## src/rtl/stream_rr_arbiter_pkg.sv

```systemverilog
// stream_arb_pkg: types shared by the round-robin stream arbiter and its
// round-robin picker.
//   arb_state_t        : arbiter FSM state (IDLE, LOCKED)
//   test_struct_packed : one stream beat (data + end-of-packet flag)
package stream_arb_pkg;

  typedef enum logic {
    IDLE   = 1'b0,
    LOCKED = 1'b1
  } arb_state_t;

  typedef struct packed {
    logic [7:0] data;
    logic       last;
  } test_struct_packed;

endpackage

```

## src/rtl/stream_rr_arbiter_rr_pick.sv

```systemverilog
// rr_pick: purely combinational round-robin selector.
// Ports:
//   req  [NUM_REQ] : request vector
//   last [ID_W]    : most recently granted index
//   any            : at least one request is high
//   sel  [ID_W]    : first requester strictly after 'last', scanning upward
//                    with wrap-around; equals 'last' when 'any' is low
module rr_pick
  import stream_arb_pkg::*;
#(
  parameter int NUM_REQ = 4,
  parameter int ID_W    = $clog2(NUM_REQ)
) (
  input  logic [NUM_REQ-1:0] req,
  input  logic [ID_W-1:0]    last,
  output logic               any,
  output logic [ID_W-1:0]    sel
);

  int             idx;
  logic [ID_W-1:0] cand;

  // Offsets 1..NUM_REQ visit every index once, ending on 'last' itself, so
  // a lone requester that was just served still wins.
  always_comb begin
    any  = 1'b0;
    sel  = last;
    idx  = 0;
    cand = '0;
    for (int i = 1; i <= NUM_REQ; i++) begin
      idx  = (int'(last) + i) % NUM_REQ;
      cand = ID_W'(idx);
      if (!any && req[cand]) begin
        any = 1'b1;
        sel = cand;
      end
    end
  end

endmodule

```

## src/rtl/stream_rr_arbiter.sv

```systemverilog
// stream_rr_arbiter: packet-locked round-robin arbiter sharing one
// ready/valid stream channel between NUM_REQ requesters.
// Ports:
//   clk, rst            : clock, synchronous active-high reset
//   req_valid/data/last : per-requester stream inputs (data flattened,
//                         requester k at [k*DATA_W +: DATA_W])
//   req_ready           : per-requester ready, one-hot or zero
//   out_valid/data/last : muxed stream to the datapath
//   out_ready           : datapath ready
//   grant_id            : current / most recent grant
//   busy                : high while LOCKED (FSM state visibility)
//   pkt_count           : completed packets, wraps modulo 2^CNT_W
//
// Handshake: a beat moves on a rising edge where valid and ready are both
// high; a source holds data/last stable while valid is high and ready low;
// ready may depend combinationally on the downstream ready.
module stream_rr_arbiter
  import stream_arb_pkg::*;
#(
  parameter int NUM_REQ = 4,
  parameter int DATA_W  = 8,
  parameter int CNT_W   = 16,
  localparam int ID_W   = $clog2(NUM_REQ)
) (
  input  logic                      clk,
  input  logic                      rst,
  input  logic [NUM_REQ-1:0]        req_valid,
  input  logic [NUM_REQ*DATA_W-1:0] req_data,
  input  logic [NUM_REQ-1:0]        req_last,
  output logic [NUM_REQ-1:0]        req_ready,
  output logic                      out_valid,
  output logic [DATA_W-1:0]         out_data,
  output logic                      out_last,
  input  logic                      out_ready,
  output logic [ID_W-1:0]           grant_id,
  output logic                      busy,
  output logic [CNT_W-1:0]          pkt_count
);

  arb_state_t      state, next_state;
  logic [ID_W-1:0] last_grant;
  logic            pick_any;
  logic [ID_W-1:0] pick_sel;
  logic            pkt_done;

  rr_pick #(
    .NUM_REQ (NUM_REQ),
    .ID_W    (ID_W)
  ) u_rr_pick (
    .req  (req_valid),
    .last (last_grant),
    .any  (pick_any),
    .sel  (pick_sel)
  );

  // Output mux and next state. out_data follows grant_id even in IDLE; it
  // is only meaningful while out_valid is high.
  always_comb begin
    next_state = state;
    out_valid  = 1'b0;
    out_last   = 1'b0;
    out_data   = req_data[int'(grant_id)*DATA_W +: DATA_W];
    req_ready  = '0;
    pkt_done   = 1'b0;
    case (state)
      IDLE: begin
        if (pick_any) next_state = LOCKED;
      end
      LOCKED: begin
        out_valid           = req_valid[grant_id];
        out_last            = req_last[grant_id];
        req_ready[grant_id] = out_ready;
        // The grant is held through valid gaps; only an accepted last
        // beat releases the channel.
        pkt_done = req_valid[grant_id] && out_ready && req_last[grant_id];
        if (pkt_done) next_state = IDLE;
      end
      default: next_state = IDLE;
    endcase
  end

  always_ff @(posedge clk) begin
    if (rst) begin
      state      <= IDLE;
      grant_id   <= '0;
      last_grant <= ID_W'(NUM_REQ - 1);
      pkt_count  <= '0;
    end else begin
      state <= next_state;
      if (state == IDLE && pick_any) grant_id <= pick_sel;
      if (pkt_done) begin
        last_grant <= grant_id;
        pkt_count  <= pkt_count + CNT_W'(1);
      end
    end
  end

  assign busy = (state == LOCKED);

endmodule

```

## config.mk

```make
export PLATFORM = ihp-sg13g2
export DESIGN_NAME = stream_rr_arbiter
export DESIGN_NICKNAME = d
export VERILOG_FILES = /design/src/rtl/stream_rr_arbiter_pkg.sv /design/src/rtl/stream_rr_arbiter_rr_pick.sv /design/src/rtl/stream_rr_arbiter.sv
export SDC_FILE = /design/constraint.sdc
export NUM_CORES = 1
export LEC_CHECK = 0
export BUFFER_PORTS_ARGS = -buffer_cell sg13g2_buf_2
export CELL_PAD_IN_SITES_DETAIL_PLACEMENT = 0
export CELL_PAD_IN_SITES_GLOBAL_PLACEMENT = 1
export CORE_UTILIZATION = 37
export CTS_CLUSTER_DIAMETER = 200
export CTS_CLUSTER_SIZE = 5
export DETAILED_ROUTE_END_ITERATION = 16
export PLACE_DENSITY_LB_ADDON = 0.1
export SYNTH_ARGS = -nofsm -noshare
export SYNTH_HDL_FRONTEND = slang
export SYNTH_HIERARCHICAL = 1
export SYNTH_SLANG_ARGS = --single-unit
```

## constraint.sdc

```tcl
create_clock -name clk -period 1.45 [get_ports clk]
set_input_delay 0.29 -clock clk [delete_from_list [all_inputs] [get_ports clk]]
set_output_delay 0.29 -clock clk [all_outputs]
set_load 0.01 [all_outputs]
```

==> impl_metrics.py, run 1 <==
metrics = {
    "finish": {
        "final_cell_mix": "buf_2 (77), dfrbpq_1 (21), tiehi (21), a21oi_1 (20), o21ai_1 (15)",
        "drive_gt1_share_pct": 31.3,
        "insertedDiodeCount": 0,
        "syn_to_final_growth_pct": 32.3,
        "fill_cells": 434,
        "finalInstanceArea_sq_um": 3620,
        "layout_commonest_cell": "buf_2",
        "nNetsFinal": 314,
    },
    "timing": {
        "period_minus_slack_ns": 1.33,
        "finalCritPeriodShare_pct": 91.8,
        "skew_ns": 0.00138,
        "fmax_mhz": 751,
        "timing.hold.ws_ns": 0.253,
        "setup_viol": 0,
        "max_slew_margin_pct": 93.1,
        "drv_fanout": 0,
        "finalSetupTns_ns": 0,
        "drv_slew": 0,
        "hold_viol_final": 0,
        "rsz0062_at_grt": "false",
        "worst_slew_pin_slew_ns": 0.173,
    },
    "pwr": {
        "power.share.switching_pct": 19.0,
        "intPower_mw": 1.04,
        "power.density_nw_per_um2": 356,
        "power_frac_clock_pct": 21.1,
        "seq_power_share_pct": 62.2,
        "combPwrFrac_pct": 16.7,
        "switching_power_mw": 0.245,
        "leakage_nw": 232,
        "ir_drop_uv": 2910,
    },
    "logic_synthesis": {
        "synth_warnings": 4,
        "syn_inst": 166,
        "ys_ff_latch": 21,
        "avgSynthCellArea_sq_um": 16.5,
        "yosysUniqueCellTypes": 27,
        "syn_area_sq_um": 2740,
        "synth_seq_area_share_pct": 37.6,
    },
    "placement": {
        "port_buffers": 75,
        "place_area_sq_um": 3520,
        "hpwlAfterDp_microns": 5350,
        "gp_congestion": 0.472,
    },
    "clocking": {
        "cts_max_level": 2,
        "numCtsBuffers": 5,
        "cts.sink_count": 21,
        "clock-root-buffer": "buf_4",
        "ctsHoldBuffers": 0,
        "cts_setup_buffers": 0,
        "clkTransAtPathRegs_ns": 0.04,
        "clockBufferDepth": 2,
        "insertion_delay_ns": 0.19,
        "cts_tree": "done",
        "post_cts_resized": 1,
    },
    "run_status": {
        "status": "complete, no violations",
    },
    "worst_hold_path": {
        "min_to": "grant_id[1]",
        "min_from": "rst",
        "hold_depth": 2,
        "hold_path_class": "input port to flip-flop",
    },
    "critical_path": {
        "required_ns": 1.16,
        "rr_worst_depth": 6,
        "reg2reg_from": "grant_id[0]",
        "reg2reg_slack_ns": 0.17,
        "critPathKind": "flip-flop to primary output",
        "crit_fanout": 8,
        "crit_path_start_kind": "flip-flop",
        "endpoint_kind": "primary output",
        "arrival_ns": 1.04,
        "worstReg2RegEnd": "pkt_count[13]",
    },
    "routing": {
        "wire_per_inst_microns": 23.4,
        "first_pass_iters": 4,
        "first_iter_violations": 59,
        "antenna_left": 0,
        "totalWireLength_microns": 6370,
        "viasPerCell": 5.32,
        "dr_total_vias": 1448,
        "drc": 0,
    },
    "global_routing": {
        "grt_antenna_before_repair": 0,
        "grt_start_max_net_pins": 9,
        "grt-ovfl-total": 0,
        "grt_pass1_vias": 1478,
        "grt_first_pass_wirelength_microns": 9440,
        "grtUsageTotal_pct": 5.86,
    },
    "floorplan": {
        "start_util_pct": 38.5,
        "die_y_microns": 121,
        "nWellTaps": 0,
        "die_area_sq_um": 14600,
        "std_cell_rows": 22,
        "floorplan.die.width_microns": 121,
        "num_io_pins": 76,
        "core_sq_um": 7110,
    },
    "run": {
        "max_cap_violations": 0,
    },
}
[cells in the mapped netlist]
cell / number / area, sq um
a21o_1: 2 / 25.4
a21oi_1: 20 / 181
a21oi_2: 1 / 14.5
and2_1: 5 / 45.4
and3_1: 1 / 12.7
and4_1: 4 / 58.1
buf_1: 8 / 58.1
buf_4: 2 / 29.0
buf_8: 3 / 70.8
dfrbpq_1: 21 / 1030
inv_1: 7 / 38.1
mux2_1: 4 / 72.6
mux4_1: 9 / 343
nand2_1: 11 / 79.8
nand2b_1: 8 / 72.6
nand2b_2: 1 / 14.5
nand3_1: 10 / 90.7
nand3b_1: 3 / 38.1
nand4_1: 5 / 54.4
nor2_1: 8 / 58.1
nor2b_1: 3 / 27.2
nor3_1: 1 / 9.07
o21ai_1: 15 / 136
or3_1: 10 / 127
or4_1: 2 / 29.0
tiehi: 1 / 7.26
xnor2_1: 1 / 14.5
[state kept, by name, indices dropped and copies added (netlist names)]
signal	flops
pkt_count	16
grant_id	2
last_grant	2
busy	1
[worst max path at each step]
stage | from | endpoint | slack [ns]
finish | grant_id[1] | out_data[2] | 0.12
detailed placement | out_ready | pkt_count[13] | 0.11
global route | grant_id[0] | pkt_count[13] | 0.02
floorplan | grant_id[0] | pkt_count[11] | 0.30
global placement | grant_id[1] | out_data[2] | 0.14
CTS | grant_id[0] | out_data[2] | 0.04
[cells by family (layout without fill, tap and decap cells)]
kind of cell              after synthesis  after routing  share of synthesized area (%)
buffers and inverters                  20            106                           7.16
xor gates and xnor gates                1              1                          0.531
muxes                                  13             13                           15.2
and+or+nand+nor                        72             72                           26.2
AOI/OAI and AO/OA                      38             38                           13.1
DFF                                    21             21                           37.6
other                                   1             21                          0.265
[power by group through the flow]
| stage | clock [mW] | combinational [mW] | sequential, mW |
|---|---|---|---|
| 4_1_cts | 0.285 | 0.217 | 0.800 |
| 3_5_place_dp | 0 | 0.216 | 0.811 |
| 2_1_floorplan | 0 | 0.134 | 0.805 |
| 5_1_grt | 0.307 | 0.236 | 0.802 |
| 3_3_place_gp | 0 | 0.214 | 0.810 |
| 6_report | 0.272 | 0.215 | 0.800 |
[final cells by class]
| class | count | area (sq um) | share of cell area [%] |
|---|---|---|---|
| Clock buffer | 5 | 72.6 | 2.01 |
| Clock inverter | 3 | 16.3 | 0.451 |
| Inverter | 7 | 38.1 | 1.05 |
| Multi-Input combinational cell | 124 | 1500 | 41.6 |
| Sequential cell | 21 | 1030 | 28.4 |
| Tie cell | 21 | 152 | 4.21 |
| Timing Repair Buffer | 91 | 807 | 22.3 |
[metrics by stage]
stage,util [%],worst slack [ns],power [mW],instances
floorplan,-,0.304,0.940,186
global placement,49.6,0.141,1.02,264
detailed placement,49.6,0.108,1.03,264
CTS,50.8,0.0383,1.30,272
global route,50.9,0.0207,1.34,272
finish,50.9,0.119,1.29,272
[metal layers]
metal	GRT usage, %	vias to the layer above	wire, microns
Metal5	0	-	0
Metal4	0	0	24
Metal3	8.82	6	2760
Metal2	15.4	624	3580
Metal1	-	818	-
[critical path, stage by stage (launching register included)]
cell	delay [ns]
dfrbpq_1	0.28
buf_4	0.20
buf_1	0.13
mux4_1	0.14
buf_2	0.09
Power figures use the tool's default switching activity.
==> inputs of run 2 (changes only) <==
Clock period 1.45 ns to 1.4 ns, I/O delays scaled along.
==> run 2 against run 1 <==
Sequential power rose by 3.6%. Combinational power increased by 4%. Routed wire length shrank 2.0%. Sequential share of layout area barely moved. Count of clock-buffer cells in the layout is the same. Via count is 0.76% higher. Power rose by 3.5%. Global-route usage down 0.071 points. Clock skew grew 0.0013 ns. Die area is the same. Largest power group unchanged.
==> impl_metrics.py, run 2 (synthesis gave the netlist of run 1 again) <==
metrics = {
    "routing": {
        "top_layer_used": "Metal4",
        "drc": 0,
        "route.metal3.wl_microns": 2720,
        "antenna_left": 0,
        "first_iter_violations": 56,
        "dr_total_vias": 1459,
        "wl_metal2_microns": 3500,
        "wire_per_inst_microns": 23.1,
        "dr_wl_metal4_microns": 21,
        "totalWireLength_microns": 6240,
        "first_pass_iters": 4,
        "viasPerCell": 5.40,
    },
    "run_status": {
        "status": "complete, no violations",
    },
    "timing": {
        "finalCritPeriodShare_pct": 90.9,
        "skew_ns": 0.00264,
        "finalSetupTns_ns": 0,
        "period_minus_slack_ns": 1.27,
        "fmax_mhz": 786,
        "setup_viol": 0,
        "worst_slew_pin_slew_ns": 0.178,
        "max_slew_margin_pct": 92.9,
        "timing.hold.ws_ns": 0.243,
        "hold_viol_final": 0,
        "finalWorstSetupSlack_ns": 0.127,
        "rsz0062_at_grt": "false",
        "drv_fanout": 0,
        "drv_slew": 0,
    },
    "finish": {
        "largest_reg_flops": 16,
        "top_register": "pkt_count",
        "syn_to_final_growth_pct": 32.4,
        "insertedDiodeCount": 0,
        "finalInstanceArea_sq_um": 3620,
        "final_cell_mix": "buf_2 (77), tiehi (21), a21oi_1 (20), dfrbpq_1 (20), o21ai_1 (15)",
        "nNetsFinal": 312,
        "reg_top3": "pkt_count (16), grant_id (2), last_grant (2)",
        "layout_commonest_cell": "buf_2",
        "drive_gt1_share_pct": 32.6,
    },
    "pwr": {
        "leakage_nw": 232,
        "power.density_nw_per_um2": 368,
        "ir_drop_uv": 3950,
    },
    "critical_path": {
        "critPathKind": "flip-flop to primary output",
        "required_ns": 1.12,
        "crit_chain": "buf_2 > mux4_1 > buf_2",
        "crit_fanout": 8,
        "critPathMaxStageDelay_ns": 0.26,
        "arrival_ns": 0.99,
        "endpoint_kind": "primary output",
        "crit_top_cell": "buf_2",
        "crit_path_start_kind": "flip-flop",
        "cpMaxStageDelayCell": "mux4_1",
    },
    "floorplan": {
        "core_sq_um": 7110,
        "die_y_microns": 121,
        "start_util_pct": 38.5,
        "floorplan.die.width_microns": 121,
        "std_cell_rows": 22,
        "nWellTaps": 0,
        "die_area_sq_um": 14600,
        "num_io_pins": 76,
    },
    "global_routing": {
        "grt_start_max_net_pins": 9,
        "grt_antenna_before_repair": 0,
        "grt_pass1_vias": 1508,
        "grt-ovfl-total": 0,
        "grtUsageTotal_pct": 5.78,
        "grt_first_pass_wirelength_microns": 9420,
    },
    "clocking": {
        "clock-root-buffer": "buf_4",
        "numCtsBuffers": 5,
        "clockBufferDepth": 2,
        "cts_max_level": 2,
        "cts_tree": "done",
        "ctsHoldBuffers": 0,
        "cts.sink_count": 21,
        "clkTransAtPathRegs_ns": 0.04,
        "insertion_delay_ns": 0.19,
    },
    "placement": {
        "post-place-ws_ns": 0.0597,
        "gp_congestion": 0.471,
        "port_buffers": 75,
        "place_area_sq_um": 3520,
        "hpwlAfterDp_microns": 5150,
    },
    "run": {
        "max_cap_violations": 0,
    },
    "worst_hold_path": {
        "hold_path_class": "input port to flip-flop",
    },
}
run 2: per-layer routing:
metal,vias up,track usage [%]
Metal1,815,-
Metal2,638,14.7
Metal3,6,9.07
Metal4,0,0
Metal5,-,0
run 2: per-stage QoR:
stage               power [mW]  instances  util (%)
floorplan                0.973        186         -
global placement          1.06        262      49.6
detailed placement        1.06        262      49.6
CTS                       1.34        270      50.8
global route              1.39        270      51.0
finish                    1.33        270      51.0
run 2: layout make-up:
cell class                      count  area (sq um)
Clock inverter                      3          16.3
Fill cell                         441          3480
Clock buffer                        5          72.6
Tie cell                           21           152
Timing Repair Buffer               89           807
Inverter                            7          38.1
Sequential cell                    21          1030
Multi-Input combinational cell    124          1500
run 2: worst max-delay path, delay by kind of cell, from the launching register on:
kind,cells,cell delay (ns)
buffers and inverters,2,0.29
flip-flops,1,0.25
multiplexers,1,0.26
run 2: report_power, final:
group	internal (mW)	switching (mW)	total, mW
logic	0.127	0.0971	0.224
clock network	0.138	0.141	0.280
registers	0.816	0.0128	0.829
run 2: repair_timing:
item	4_1_cts	5_1_grt
setup endpoints to repair	10	10
gates cloned	0	0
gates resized for setup	1	3
setup buffers	0	0
run 2: worst paths after layout:
check | startpoint | end | slack [ns] | cells after the start
worst max-delay path | grant_id[0] | out_data[6] | 0.13 | 3
worst max register to register | grant_id[0] | pkt_count[8] | 0.14 | 6
worst min-delay path | rst | grant_id[1] | 0.24 | 2
worst min register to register | pkt_count[15] | pkt_count[15] | 0.33 | 2
==> inputs of run 3 (changes only) <==
Settings changed: PLACE_DENSITY set to 0.77, PLACE_DENSITY_LB_ADDON 0.1 to unset.
==> run 3 against run 2 <==
Clock power is 3% lower. Via count is 1.7% higher. Sequential share of layout area hardly changed. Register-to-register slack better by 0.06 ns. First-iteration DRC count is 29% higher. Non-clock buffer count is 4 higher. Setup slack worse by 0.057 ns. Die area stayed put.
==> impl_metrics.py, run 3 (synthesis gave the netlist of run 1 again) <==
metrics = {
    "placement": {
        "post-place-ws_ns": 0.0756,
        "hpwlAfterDp_microns": 5300,
        "port_buffers": 75,
        "gp_congestion": 0.482,
    },
    "global_routing": {
        "grt_pass1_vias": 1578,
        "grt_first_pass_wirelength_microns": 10000,
        "grtUsageTotal_pct": 6.06,
        "grt_antenna_before_repair": 0,
        "grt-ovfl-total": 0,
        "grt_start_max_net_pins": 9,
    },
    "finish": {
        "ff_latch_area_sq_um": 1030,
        "fill_cells": 432,
        "largest_reg_flops": 16,
        "drive_gt1_share_pct": 32.1,
        "insertedDiodeCount": 0,
        "syn_to_final_growth_pct": 32.8,
        "layout_commonest_cell": "buf_2",
        "top_register": "pkt_count",
        "reg_top3": "pkt_count (16), grant_id (2), last_grant (2)",
        "multiInputGateArea_sq_um": 1510,
        "final_cell_mix": "buf_2 (78), tiehi (21), a21oi_1 (20), dfrbpq_1 (19)",
        "nNetsFinal": 316,
    },
    "routing": {
        "wl_metal2_microns": 3330,
        "drc": 0,
        "route.metal3.wl_microns": 2970,
        "wire_per_inst_microns": 23.2,
        "dr_wl_metal4_microns": 44,
        "first_pass_iters": 4,
        "first_iter_violations": 72,
        "viasPerCell": 5.42,
        "totalWireLength_microns": 6350,
        "antenna_left": 0,
        "dr_total_vias": 1484,
    },
    "worst_hold_path": {
        "min_from": "rst",
        "hold_path_class": "input port to flip-flop",
    },
    "critical_path": {
        "critPathKind": "flip-flop to primary output",
        "startpoint": "grant_id[1]",
        "required_ns": 1.12,
        "endpoint_kind": "primary output",
        "crit_path_start_kind": "flip-flop",
        "reg2reg_slack_ns": 0.20,
        "arrival_ns": 1.05,
        "crit_fanout": 6,
        "reg2reg_from": "grant_id[0]",
    },
    "clocking": {
        "cts_tree": "done",
        "clockBufferDepth": 2,
        "ctsHoldBuffers": 0,
        "cts_max_level": 2,
        "insertion_delay_ns": 0.19,
        "cts.sink_count": 21,
        "numCtsBuffers": 5,
        "clock-root-buffer": "buf_4",
        "clkTransAtPathRegs_ns": 0.04,
    },
    "run": {
        "max_cap_violations": 0,
    },
    "floorplan": {
        "core_sq_um": 7110,
        "die_y_microns": 121,
        "floorplan.die.width_microns": 121,
        "num_io_pins": 76,
        "std_cell_rows": 22,
        "die_area_sq_um": 14600,
        "start_util_pct": 38.5,
        "nWellTaps": 0,
    },
    "pwr": {
        "leakage_nw": 232,
        "ir_drop_uv": 3080,
        "power.density_nw_per_um2": 365,
    },
    "timing": {
        "skew_ns": 0.000778,
        "fmax_mhz": 752,
        "rsz0062_at_grt": "false",
        "drv_slew": 0,
        "hold_viol_final": 0,
        "finalSetupTns_ns": 0,
        "finalCritPeriodShare_pct": 95.0,
        "setup_viol": 0,
        "drv_fanout": 0,
        "max_slew_margin_pct": 92.4,
        "worst_slew_pin_slew_ns": 0.191,
        "finalWorstSetupSlack_ns": 0.0705,
        "period_minus_slack_ns": 1.33,
    },
    "run_status": {
        "status": "complete, no violations",
    },
}
==> run 3: final timing paths <==
check             depth (start not counted)             to
setup / recovery                          4    out_data[5]
hold / removal                            2    grant_id[1]
setup reg to reg                          6  pkt_count[12]
hold reg to reg                           2  pkt_count[15]
==> run 3: stage by stage <==
| step | area, sq um | std cells | util, % | hold slack [ns] | total power [mW] |
|---|---|---|---|---|---|
| 2_1_floorplan | 2880 | 186 | - | 0.315 | 0.973 |
| 3_3_place_gp | 3540 | 266 | 49.8 | 0.312 | 1.06 |
| 3_5_place_dp | 3540 | 266 | 49.8 | 0.311 | 1.06 |
| 4_1_cts | 3630 | 274 | 51.1 | 0.245 | 1.34 |
| 5_1_grt | 3630 | 274 | 51.1 | 0.248 | 1.39 |
| 6_report | 3630 | 274 | 51.1 | 0.245 | 1.33 |
==> run 3: report_power, final <==
part	switching [mW]	internal [mW]
Sequential	0.0107	0.817
Clock	0.134	0.138
Combinational	0.101	0.127
==> run 3: layout make-up <==
class / count / area share, %
inverters: 7 / 1.05
repair buffers: 93 / 22.5
flip-flops and latches: 21 / 28.4
clock buffers: 5 / 2.00
tie cells: 21 / 4.19
clock inverters: 3 / 0.449
multi-input cells: 124 / 41.4
==> run 3: metal layers <==
| metal | vias to the layer above | track usage [%] | part of all wire (%) |
|---|---|---|---|
| Metal5 | - | 0 | 0 |
| Metal4 | 0 | 0 | 0.69 |
| Metal3 | 10 | 9.79 | 47 |
| Metal2 | 654 | 15.0 | 53 |
| Metal1 | 820 | - | - |
==> run 3: worst max-delay path, cell delays in order (launching register included) <==
cell and delay (ns):
dfrbpq_2 0.23, buf_1 0.13, buf_2 0.16, mux4_1 0.25
buf_2 0.09
==> run 3: what timing repair did <==
item,CTS,global route
pin swaps,0,0
endpoints found under the setup margin,5,13
gates resized for setup,2,3
setup buffers,0,0
